`config.mk`:
```
export PLATFORM = asap7
export DESIGN_NAME = led_cube_scan_ctrl
export DESIGN_NICKNAME = d
export VERILOG_FILES = /design/src/rtl/led_cube_scan_ctrl.sv
export SDC_FILE = /design/constraint.sdc
export NUM_CORES = 1
export LEC_CHECK = 0
export BUFFER_PORTS_ARGS = -buffer_cell BUFx2_ASAP7_75t_R
export CORE_ASPECT_RATIO = 0.8
export CORE_MARGIN = 1
export CORE_UTILIZATION = 40
export CORNER = TC
export CTS_CLUSTER_DIAMETER = 40
export CTS_CLUSTER_SIZE = 30
export DETAILED_ROUTE_END_ITERATION = 12
export GPL_TIMING_DRIVEN = 1
export HOLD_SLACK_MARGIN = 2.0
export PLACE_DENSITY = 0.69
export SLEW_MARGIN = 20
export SYNTH_ARGS = -nofsm -noshare
export SYNTH_HDL_FRONTEND = slang
export SYNTH_SLANG_ARGS = --single-unit
```
`constraint.sdc`:
```
# times in ps, capacitances in fF
create_clock -name clk -period 905 [get_ports clk]
set_clock_uncertainty 15 [all_clocks]
set_input_delay 226.25 -clock clk [delete_from_list [all_inputs] [get_ports clk]]
set_output_delay 226.25 -clock clk [all_outputs]
set_load 10 [all_outputs]
```
`src/rtl/led_cube_scan_ctrl.sv`:
```
// Refresh scheduler for the 8x8x8 LED cube: loads the column latches byte by
// byte, drives one layer at a time with blanking, and paces frame hand-off.
module led_cube_scan_ctrl #(
    parameter int ON_CYCLES    = 1000,
    parameter int BLANK_CYCLES = 4,
    parameter int FRAME_REPEAT = 8
) (
    input  logic       clk,
    input  logic       rst_n,
    input  logic       run,
    input  logic       frame_avail,
    input  logic [7:0] buf_data,
    output logic [5:0] frame_addr,
    output logic [7:0] col_data,
    output logic [7:0] latch_sel,
    output logic       latch_stb,
    output logic [7:0] layer_en,
    output logic       frame_ack,
    output logic       busy
);

    localparam int TMAX = (ON_CYCLES > BLANK_CYCLES) ? ON_CYCLES : BLANK_CYCLES;
    localparam int TW   = $clog2(TMAX + 1);
    localparam int RW   = (FRAME_REPEAT > 1) ? $clog2(FRAME_REPEAT) : 1;

    typedef enum logic [2:0] {
        IDLE,
        BLANK,
        SETUP,
        STROBE,
        DISPLAY
    } state_t;

    state_t         state_q, state_d;
    logic [2:0]     layer_q, layer_d;
    logic [2:0]     col_q, col_d;
    logic [RW-1:0]  rep_q, rep_d;
    logic [TW-1:0]  timer_q, timer_d;

    logic [5:0]     frame_addr_q, frame_addr_d;
    logic [7:0]     col_data_q, col_data_d;
    logic [7:0]     latch_sel_q, latch_sel_d;
    logic           latch_stb_q, latch_stb_d;
    logic [7:0]     layer_en_q, layer_en_d;
    logic           frame_ack_q, frame_ack_d;
    logic           busy_q, busy_d;

    always_comb begin
        state_d     = state_q;
        layer_d     = layer_q;
        col_d       = col_q;
        rep_d       = rep_q;
        timer_d     = timer_q;
        col_data_d  = col_data_q;
        frame_ack_d = 1'b0;

        if (!run) begin
            state_d = IDLE;
            layer_d = 3'd0;
            col_d   = 3'd0;
            rep_d   = '0;
            timer_d = '0;
        end else begin
            case (state_q)
                IDLE: begin
                    state_d = BLANK;
                    layer_d = 3'd0;
                    col_d   = 3'd0;
                    rep_d   = '0;
                    timer_d = '0;
                end
                BLANK: begin
                    if (timer_q == TW'(BLANK_CYCLES - 1)) begin
                        state_d = SETUP;
                        col_d   = 3'd0;
                        timer_d = '0;
                    end else begin
                        timer_d = timer_q + 1'b1;
                    end
                end
                SETUP: begin
                    state_d    = STROBE;
                    col_data_d = buf_data;
                end
                STROBE: begin
                    if (col_q == 3'd7) begin
                        state_d = DISPLAY;
                        timer_d = '0;
                    end else begin
                        col_d   = col_q + 3'd1;
                        state_d = SETUP;
                    end
                end
                DISPLAY: begin
                    if (timer_q == TW'(ON_CYCLES - 1)) begin
                        timer_d = '0;
                        state_d = BLANK;
                        if (layer_q != 3'd7) begin
                            layer_d = layer_q + 3'd1;
                        end else begin
                            // Scan end: frame_avail is only looked at here.
                            layer_d = 3'd0;
                            if (rep_q != RW'(FRAME_REPEAT - 1)) begin
                                rep_d = rep_q + 1'b1;
                            end else if (frame_avail) begin
                                frame_ack_d = 1'b1;
                                rep_d       = '0;
                            end
                        end
                    end else begin
                        timer_d = timer_q + 1'b1;
                    end
                end
                default: state_d = IDLE;
            endcase
        end

        // Outputs are registered from the next state so they line up with it.
        busy_d       = (state_d != IDLE);
        frame_addr_d = (state_d == IDLE) ? 6'd0 : {layer_d, col_d};
        latch_stb_d  = (state_d == STROBE);
        latch_sel_d  = (state_d == STROBE) ? (8'd1 << col_d) : 8'd0;
        layer_en_d   = (state_d == DISPLAY) ? (8'd1 << layer_d) : 8'd0;
        if (state_d == IDLE) begin
            col_data_d = 8'd0;
        end
    end

    always_ff @(posedge clk) begin
        if (!rst_n) begin
            state_q      <= IDLE;
            layer_q      <= 3'd0;
            col_q        <= 3'd0;
            rep_q        <= '0;
            timer_q      <= '0;
            frame_addr_q <= 6'd0;
            col_data_q   <= 8'd0;
            latch_sel_q  <= 8'd0;
            latch_stb_q  <= 1'b0;
            layer_en_q   <= 8'd0;
            frame_ack_q  <= 1'b0;
            busy_q       <= 1'b0;
        end else begin
            state_q      <= state_d;
            layer_q      <= layer_d;
            col_q        <= col_d;
            rep_q        <= rep_d;
            timer_q      <= timer_d;
            frame_addr_q <= frame_addr_d;
            col_data_q   <= col_data_d;
            latch_sel_q  <= latch_sel_d;
            latch_stb_q  <= latch_stb_d;
            layer_en_q   <= layer_en_d;
            frame_ack_q  <= frame_ack_d;
            busy_q       <= busy_d;
        end
    end

    assign frame_addr = frame_addr_q;
    assign col_data   = col_data_q;
    assign latch_sel  = latch_sel_q;
    assign latch_stb  = latch_stb_q;
    assign layer_en   = layer_en_q;
    assign frame_ack  = frame_ack_q;
    assign busy       = busy_q;

endmodule

```
==> After elaboration in Yosys (flattened, before gate mapping) <==
Cells that the tools add are included.
{ "word_totals": {"input_bits": 12, "register_bits": 55, "output_inout_bits": 33} }
{ "classes": {"n_bitwise": 4, "muxes": 23, "shifts": 2, "n_eq_ne": 15, "n_reduce_logical": 13, "add_sub_neg": 4} }
{ "op_table": {"columns": ["op", "n"], "rows": [
  ["two-way mux 3 bit", 14],
  ["case mux 10 bit (4 select lines)", 1],
  ["two-way mux 10 bit", 3],
  ["<< shifter 1 x 3 -> 8 bit, first input constant", 2],
  ["case mux 3 bit (5 select lines)", 1],
  ["case mux 3 bit (2 select lines)", 2],
  ["adder 10 x 1 -> 10 bit, second input constant", 1],
  ["equality test 10 bit, second input constant", 1],
  ["equality test 10 x 2 -> 1 bit, second input constant", 1],
  ["AND reduction 2 bit", 5],
  ["adder 3 x 1 -> 3 bit, second input constant", 3],
  ["equality test 3 x 2 -> 1 bit, second input constant", 3],
  ["equality test 3 bit, second input constant", 3],
  ["inequality test 3 bit, second input constant", 3],
  ["case mux 3 bit (3 select lines)", 1],
  ["logical NOT 3 bit", 2],
  ["inequality test 2 bit, second input constant", 3],
  ["OR reduction 6 bit", 1],
  ["NOT 1 bit", 4],
  ["AND reduction 4 bit", 1],
  ["nonzero test 4 bit", 1],
  ["equality test 3 x 1 -> 1 bit, second input constant", 1],
  ["nonzero test 3 bit", 1],
  ["nonzero test 2 bit", 1],
  ["2 further kinds", 2]
]} }

==> Longest topological paths before layout <==
Gate-level depths: netlist of the first run.
{ "depth": {"word_depth": 6, "mapped_depth": 7} }

==> Worst setup path before layout of the first run <==
Ideal clock, no wire load.
{ "synth_path": {"path_kind": "input-to-reg", "startpoint": "input port run", "endpoint": "register col_data_q[6] (netlist: col_data[6])", "slack_ps": 503.8, "n_path_buf": 2, "t_arrival_ps": 366.1, "stages": 6, "t_required_ps": 869.9, "cell_sequence": "INVx1 > OR3x1 > BUFx2 > BUFx2 > NAND2x1 > OA211x2"} }
{ "synth_between": {"elab_chain_len": 3} }
{ "synth_lines": {"columns": ["element", "line_no", "rtl"], "rows": [
  ["start, declared", "10", "input logic run,"],
  ["two-way mux 3 bit", "57", "if (!run) begin"],
  ["logical NOT 3 bit", "124", "if (state_d == IDLE) begin"],
  ["OR reduction 2 bit (no line)", null, null],
  ["end signal, assigned", "150", "col_data_q <= col_data_d;"],
  ["end, declared", "41", "logic [7:0] col_data_q, col_data_d;"]
]} }
Parallel ways exist; a longest one is shown, timed or not.
A chain may end at the register's enable or synchronous reset.

==> Worst setup path after layout of the first run <==
{ "layout_path": {"startpoint": "register col_data_q[4] (netlist: col_data[4])", "endpoint": "output port col_data[4]"} }
{ "layout_rtl": {"columns": ["element", "line_no", "rtl"], "rows": [
  ["end, declared", "14", "output logic [7:0] col_data,"]
]} }
No word-level cell between the ends.

==> flow_summary.json, run 1 <==
{
  "status": "finished, final reports clean",
  "netlist_area_um2": 36.80,
  "cts_tree": "done",
  "die-area_um2": 134.6,
  "rsz0062_at_grt": "no",
  "syn_avg_cell_area_um2": 0.1282,
  "finalCritPeriodShare_pct": 45.98,
  "cp-startpoint": "col_data[4]",
  "design_area_um2": 42.14,
  "clock-sinks": 55,
  "tightest_slew_ps": 143.2,
  "drtIter0Drc": 61,
  "leakagePower_uw": 0.03972,
  "cts_setup_buffers": 0,
  "p_seq_share_pct": 57.5,
  "syn_inst": 287,
  "clk_latency_ps": 60,
  "cp.required_ps": 664,
  "ios": 45,
  "areaGrowthSynthToFinish_pct": 14.50,
  "ant_nets": 0,
  "cap_violations": 0,
  "drt-total-wl_um": 606,
  "final_nets": 336,
  "htree_levels": 2,
  "r2r-end": "timer_q[7]",
  "start_kind": "flip-flop",
  "post_drt_via_cell_ratio": 6.488,
  "dpl_worst_slack_ps": 432.6,
  "synth_xor_area_share_pct": 1.743,
  "wl_m4_um": 56,
  "crit_chain": "INVx1, BUFx2",
  "slew_headroom_pct": 55.24,
  "worstSetupPathType": "reg -> out",
  "crit_slowest_cell": "DFFHQNx1",
  "hpwl_um": 448.6,
  "synth_comb_area_leader": "simple AND/OR/NAND/NOR gates",
  "yosysSeqAreaShare_pct": 43.58,
  "grt_pass1_wl_um": 997,
  "clkTransAtPathRegs_ps": 34,
  "start_util_pct": 41.12,
  "fmax_mhz": 2403,
  "dpl_cell_area_um2": 40.55,
  "switching_share_pct": 23.05,
  "synthFlopType": "DFFHQNx1",
  "yosysMostFrequentCell": "DFFHQNx1",
  "hold_path_class": "reg -> reg",
  "m2Wirelength_um": 265,
  "rows": 31,
  "reg2reg_depth": 5,
  "finalHoldViolCount": 0,
  "synth-adder-area-share_pct": 0,
  "drive_gt1_share_pct": 35.38,
  "cts_buffers": 5,
  "synth_cell_types": 34,
  "finalSetupTns_ps": 0,
  "wl_per_cell_um": 1.566,
  "overflow": 0,
  "slowest_delay_ps": 62,
  "setup_ws_ps": 488.9,
  "fillerInstances": 449,
  "cp_max_fo": 2,
  "netlist_top_cells_area": "DFFHQNx1, AND2x2, INVx1",
  "synthSimpleGateAreaFrac_pct": 29.68,
  "async_reset_ff_share_pct": 0,
  "arrival_ps": 175,
  "crit_path_end": "col_data[4]",
  "track_usage_pct": 5.540,
  "slew_viol_final": 0,
  "worst_ir_drop_vdd_uv": 1568,
  "drtPass1Iterations": 4,
  "p_switching_uw": 28.74,
  "die_y_um": 10.58,
  "finalPower_uw": 124.7,
  "synth_largest_area_cell": "DFFHQNx1",
  "cts_max_path_buffers": 2,
  "num_antenna_cells": 0,
  "vias": 2511,
  "cts.repair.resized": 0,
  "r2r_slack_ps": 573,
  "combPwrFrac_pct": 3.5,
  "ctsRootBufferMaster": "BUFx4",
  "drc": 0,
  "synth_compound_area_share_pct": 15.89,
  "coreArea_um2": 89.49,
  "setup_viol": 0,
  "critPathCaptureType": "primary output",
  "layout_min_cycle_time_ps": 416.1,
  "r2r-start": "col_q[0]",
  "place_congestion": 0.5190,
  "io_buffers": 44,
  "clkPwrFrac_pct": 38.9,
  "power_density_nw_per_um2": 2960,
  "synth-seq-cells": 55,
  "die_x_um": 12.72,
  "m3_length_um": 256,
  "p_int_uw": 95.93,
  "synthesis.nets": 299,
  "holdBufCountCts": 0,
  "synth_commonest_cells": "DFFHQNx1, INVx1, AND2x2, NAND2x1, AND4x1",
  "fin_util_pct": 47.08,
  "grt_max_degree": 20,
  "synth_top_area_share_pct": 43.58,
  "grt_pass1_vias": 2275,
  "synth_warnings": 1
}
[final cells by class]
class	instances	area [µm²]	share of cell area (%)
Multi-Input combinational cell	171	17.41	41.31
Clock buffer	6	0.9477	2.249
Tap cell	62	1.808	4.291
Inverter	47	2.085	4.948
Clock inverter	2	0.6415	1.522
Timing Repair Buffer	44	3.208	7.612
Sequential cell	55	16.04	38.06
[power groups by stage]
stage | Clock (µW) | Sequential [µW] | Combinational, µW
6_report | 48.5 | 71.7 | 4.42
5_1_grt | 51.0 | 71.7 | 4.64
4_1_cts | 49.1 | 71.8 | 4.44
3_5_place_dp | 0 | 75.0 | 4.42
3_3_place_gp | 0 | 75.0 | 4.41
2_1_floorplan | 0 | 74.8 | 3.51
[layer usage]
layer | up-vias | share of wire [%] | track usage [%]
M4 | 30 | 9.2 | 1.915
M6 | 0 | 0 | 0
M7 | - | 0 | 0
M2 | 1300 | 44 | 13.13
M1 | 1041 | - | -
M3 | 138 | 42 | 10.02
M5 | 2 | 4.6 | 2.056
[cells in the final DEF, fill, tap and decap left out, types with 3 or more instances in the layout]
cell type  count
AND2x2        25
AND3x1        12
AND4x1        19
AO21x1         8
AO32x1         3
AOI21x1        3
AOI22x1        3
BUFx2         44
BUFx4          5
DFFHQNx1      55
INVx1         46
NAND2x1       21
NOR2x1         7
OA211x2       11
OA21x2        13
OAI21x1        5
OR2x2          6
OR3x1         11
OR4x1          7
[worst max-delay path, delay by kind of cell, from the launching register on]
family	cells	cell delay (ps)
buffers and inverters	2	50
flip-flops	1	62
[logic make-up (layout without fill, tap and decap cells)]
group / after synthesis / in the layout
DFF: 55 / 55
xor gates and xnor gates: 4 / 4
AOI/OAI and AO/OA: 51 / 51
and+or+nand+nor: 116 / 116
buffers and inverters: 61 / 99
[registers in the layout, summed over array words and instances (netlist names), 6 cells and up]
register    count
col_data        8
frame_addr      6
latch_sel       8
layer_en        8
timer_q        10
[how the worst min path moves through the flow]
stage,slack [ps],from,depth (start not counted),endpoint
2_1_floorplan,45,rep_q[2],1,rep_q[2]
3_3_place_gp,50,rep_q[2],1,rep_q[2]
3_5_place_dp,49,rep_q[2],1,rep_q[2]
4_1_cts,49,rep_q[2],1,rep_q[2]
5_1_grt,51,rep_q[2],1,rep_q[2]
6_report,48,rep_q[2],1,rep_q[2]
[metrics by stage]
step	hold WS, ps	cells
final	47.81	387
after global routing	51.05	387
after CTS	48.91	387
after detailed placement	48.69	379
after global placement	49.71	379
after floorplan	44.91	287
No activity file was read; power rests on OpenSTA's default activity.
==> run 2, diff against run 1 <==
Settings changed: PLACE_DENSITY 0.69 to 0.71.
Clock period 905 ps to 360 ps, I/O delays scaled along.
==> flow_summary.json, run 2 (synthesized netlist as in run 1, its figures left out) <==
{
  "worst_ir_drop_vdd_uv": 2743,
  "setup_viol": 0,
  "rsz0062_at_grt": "no",
  "m2Wirelength_um": 269,
  "clk_latency_ps": 60,
  "hpwl_um": 458.5,
  "drtPass1Iterations": 3,
  "clkTransAtPathRegs_ps": 30,
  "die-area_um2": 134.6,
  "die_y_um": 10.58,
  "status": "finished, final reports clean",
  "power_density_nw_per_um2": 6676,
  "m3_length_um": 254,
  "drc": 0,
  "tightest_slew_ps": 84.66,
  "num_antenna_cells": 0,
  "fin_util_pct": 47.08,
  "regMostFlops": "timer_q",
  "top_layer": "M5",
  "ant_nets": 0,
  "cap_violations": 0,
  "cts.repair.resized": 0,
  "wl_m4_um": 48,
  "fmax_mhz": 3137,
  "drive_gt1_share_pct": 36.75,
  "worstSetupPathType": "reg -> reg",
  "layout_min_cycle_time_ps": 318.8,
  "htree_levels": 2,
  "holdBufCountCts": 0,
  "grt_pass1_wl_um": 970,
  "post_drt_via_cell_ratio": 6.254,
  "slew_viol_final": 0,
  "grt_pass1_vias": 2271,
  "ctsRootBufferMaster": "BUFx4",
  "areaGrowthSynthToFinish_pct": 14.50,
  "leakagePower_uw": 0.04037,
  "io_buffers": 44,
  "cp_max_fo": 7,
  "start_kind": "flip-flop",
  "drtIter0Drc": 59,
  "r2r_slack_ps": 41,
  "cts_buffers": 5,
  "overflow": 0,
  "track_usage_pct": 5.411,
  "arrival_ps": 352,
  "clock-sinks": 55,
  "cts_setup_buffers": 0,
  "die_x_um": 12.72,
  "fillerInstances": 457,
  "cts_tree": "done",
  "final_common_cell": "DFFHQNx1",
  "ios": 45,
  "critPathCaptureType": "flip-flop",
  "finalHoldViolCount": 0,
  "finalPower_uw": 281.3,
  "grt_max_degree": 18,
  "mostFrequentLayoutCells": "DFFHQNx1, INVx1, BUFx2",
  "rows": 31,
  "place_congestion": 0.5393,
  "final_nets": 343,
  "hold_path_class": "in -> reg",
  "slew_headroom_pct": 73.54,
  "start_util_pct": 41.12,
  "cp.required_ps": 393,
  "cts_max_path_buffers": 2,
  "coreArea_um2": 89.49,
  "finalSetupTns_ps": 0,
  "vias": 2464,
  "finalCritPeriodShare_pct": 88.55,
  "drt-total-wl_um": 595,
  "largest_reg_flops": 10,
  "wl_per_cell_um": 1.510
}
[run 2: changes by cell type in the layout (fill, tap and decap cells not counted)]
cell / previous run / this run
BUFx3: 0 / 7
BUFx2: 44 / 45
INVx3: 1 / 2
CKINVDCx5p33: 2 / 1
BUFx24: 1 / 0
[run 2: cell type report]
type                            instances  area, µm²  share of cell area, %
Clock inverter                          2     0.3937                 0.9343
Inverter                               47      2.085                  4.948
Sequential cell                        55      16.04                  38.06
Tap cell                               62      1.808                  4.291
Multi-Input combinational cell        171      17.41                  41.31
Clock buffer                            6     0.5832                  1.384
Timing Repair Buffer                   51      3.820                  9.066
[run 2: worst paths after layout]
| kind | start | to | cells past startpoint |
|---|---|---|---|
| setup / recovery | timer_q[1] | frame_addr[5] | 5 |
| hold / removal | frame_avail | frame_ack | 2 |
| setup reg to reg | timer_q[1] | frame_addr[5] | 5 |
| hold reg to reg | rep_q[2] | rep_q[2] | 1 |
[run 2: layer usage]
layer	vias to the layer above	track usage [%]
M1	1055	-
M2	1268	13.27
M3	112	9.488
M4	29	1.885
M5	0	1.900
M6	0	0
M7	-	0
[run 2: critical path: stages, from the launching register on]
cell and delay, ps:
DFFHQNx1 72, OR3x1 53, OR5x1 71, OR3x1 40, XNOR2x2 32, AND3x1 24
[run 2: power by group]
| group | switching [µW] | total [µW] | internal (µW) |
|---|---|---|---|
| logic | 6.85 | 11.5 | 4.67 |
| registers | 0.662 | 180 | 180 |
| clock network | 58.0 | 89.4 | 31.4 |
| total | 65.5 | 281 | 216 |
[run 2: through the flow]
stage / instance area (µm²) / setup WS [ps] / std cells / hold WS, ps
CTS: 42.14 / 43.25 / 394 / 33.13
finish: 42.14 / 41.21 / 394 / 34.14
global route: 42.14 / 32.20 / 394 / 33.30
detailed placement: 41.16 / 43.19 / 386 / 49.13
floorplan: 36.80 / 54.20 / 287 / 44.91
global placement: 41.16 / 47.07 / 386 / 47.98
==> run 3, diff against run 2 <==
Settings changed: CORE_UTILIZATION 40 to 45, PLACE_DENSITY 0.71 to 0.78.
==> flow_summary.json, run 3 (synthesized netlist as in run 1, its figures left out) <==
{
  "wl_m4_um": 44,
  "fillerInstances": 431,
  "cp.required_ps": 394,
  "grt_max_degree": 19,
  "ant_nets": 0,
  "cp_max_fo": 7,
  "cts_max_path_buffers": 2,
  "hp-start": "frame_avail",
  "arrival_ps": 356,
  "num_antenna_cells": 0,
  "io_buffers": 44,
  "drc": 0,
  "tightest_slew_ps": 107.2,
  "holdBufCountCts": 0,
  "finalCritPeriodShare_pct": 89.28,
  "dpl_worst_slack_ps": 43.85,
  "ctsRootBufferMaster": "BUFx2",
  "post_drt_via_cell_ratio": 6.436,
  "cts_buffers": 5,
  "drtIter0Drc": 32,
  "hold_path_class": "in -> reg",
  "clk_latency_ps": 61,
  "track_usage_pct": 6.227,
  "m2Wirelength_um": 263,
  "setup_viol": 0,
  "largest_reg_flops": 10,
  "clock-sinks": 55,
  "setup_ws_ps": 38.58,
  "htree_levels": 2,
  "slew_headroom_pct": 66.50,
  "regMostFlops": "timer_q",
  "final_common_cell": "DFFHQNx1",
  "finalHoldViolCount": 0,
  "start_util_pct": 46.79,
  "cap_violations": 0,
  "coreArea_um2": 78.64,
  "critPathCaptureType": "flip-flop",
  "hpwl_um": 467.1,
  "clkPwrFrac_pct": 32.3,
  "start_kind": "flip-flop",
  "rsz0062_at_grt": "no",
  "overflow": 0,
  "cts_tree": "done",
  "cp-startpoint": "timer_q[1]",
  "die_y_um": 10.09,
  "wl_per_cell_um": 1.564,
  "top_layer": "M5",
  "p_switching_uw": 68.88,
  "p_int_uw": 214.5,
  "layout_min_cycle_time_ps": 321.4,
  "design_area_um2": 42.03,
  "cts.repair.resized": 0,
  "power_density_nw_per_um2": 6742,
  "worstSetupPathType": "reg -> reg",
  "die_x_um": 12.11,
  "slew_viol_final": 0,
  "worst_ir_drop_vdd_uv": 2838,
  "areaGrowthSynthToFinish_pct": 14.22,
  "p_seq_share_pct": 63.5,
  "drive_gt1_share_pct": 36.75,
  "grt_pass1_wl_um": 1012,
  "grt_pass1_vias": 2355,
  "finalSetupTns_ps": 0,
  "vias": 2510,
  "switching_share_pct": 24.31,
  "drtPass1Iterations": 3,
  "fin_util_pct": 53.45,
  "final_nets": 343,
  "fmax_mhz": 3111,
  "r2r-start": "timer_q[1]",
  "r2r_slack_ps": 39,
  "mostFrequentLayoutCells": "DFFHQNx1, BUFx2, INVx1",
  "status": "finished, final reports clean",
  "die-area_um2": 122.2,
  "drt-total-wl_um": 610,
  "m3_length_um": 280,
  "dpl_cell_area_um2": 41.04,
  "ios": 45,
  "rows": 29,
  "cts_setup_buffers": 0,
  "combPwrFrac_pct": 4.2,
  "place_congestion": 0.5502,
  "leakagePower_uw": 0.04034,
  "clkTransAtPathRegs_ps": 54
}
[run 3: cell types whose count changed in the layout (fill, tap and decap cells not counted)]
cell	before	now
BUFx2	45	49
BUFx10	0	1
BUFx4	5	0
INVx3	2	1
INVx5	0	1
[run 3: worst paths after layout]
path / endpoint / cells after the start
min: frame_ack / 2
min reg2reg: rep_q[2] / 1
max: frame_addr[5] / 5
max reg2reg: frame_addr[5] / 5
[run 3: metal layers]
layer	global-route usage, %	up-vias
M1	-	1055
M2	14.86	1314
M3	11.73	111
M4	2.004	30
M5	1.782	0
M6	0	0
M7	0	-
[run 3: through the flow]
| step | hold WS [ps] | instances | power, µW |
|---|---|---|---|
| global route | 21.25 | 390 | 290.7 |
| finish | 26.08 | 390 | 283.4 |
| global placement | 48.57 | 382 | 200.2 |
| detailed placement | 50.14 | 382 | 200.2 |
| floorplan | 44.91 | 287 | 196.9 |
| CTS | 25.23 | 390 | 285.1 |
[run 3: cell type report]
class	count	area (µm²)	area share, %
multi-input combinational	171	17.41	41.42
sequential	55	16.04	38.15
timing repair buffer	51	3.820	9.088
inverter	47	2.085	4.960
tap	58	1.691	4.024
clock buffer	6	0.5686	1.353
clock inverter	2	0.4228	1.006
[run 3: power by group through the flow]
stage	Combinational (µW)	Sequential (µW)	Clock, µW
final	11.8	180	91.6
after global routing	12.3	180	98.2
after CTS	11.8	180	93.2
after detailed placement	11.8	188	0
after global placement	11.8	188	0
after floorplan	8.79	188	0
[run 3: worst max-delay path, cell delays in order, from the launching register on]
cell      delay, ps
DFFHQNx1         76
OR3x1            53
OR5x1            71
OR3x1            40
XNOR2x2          32
AND3x1           23
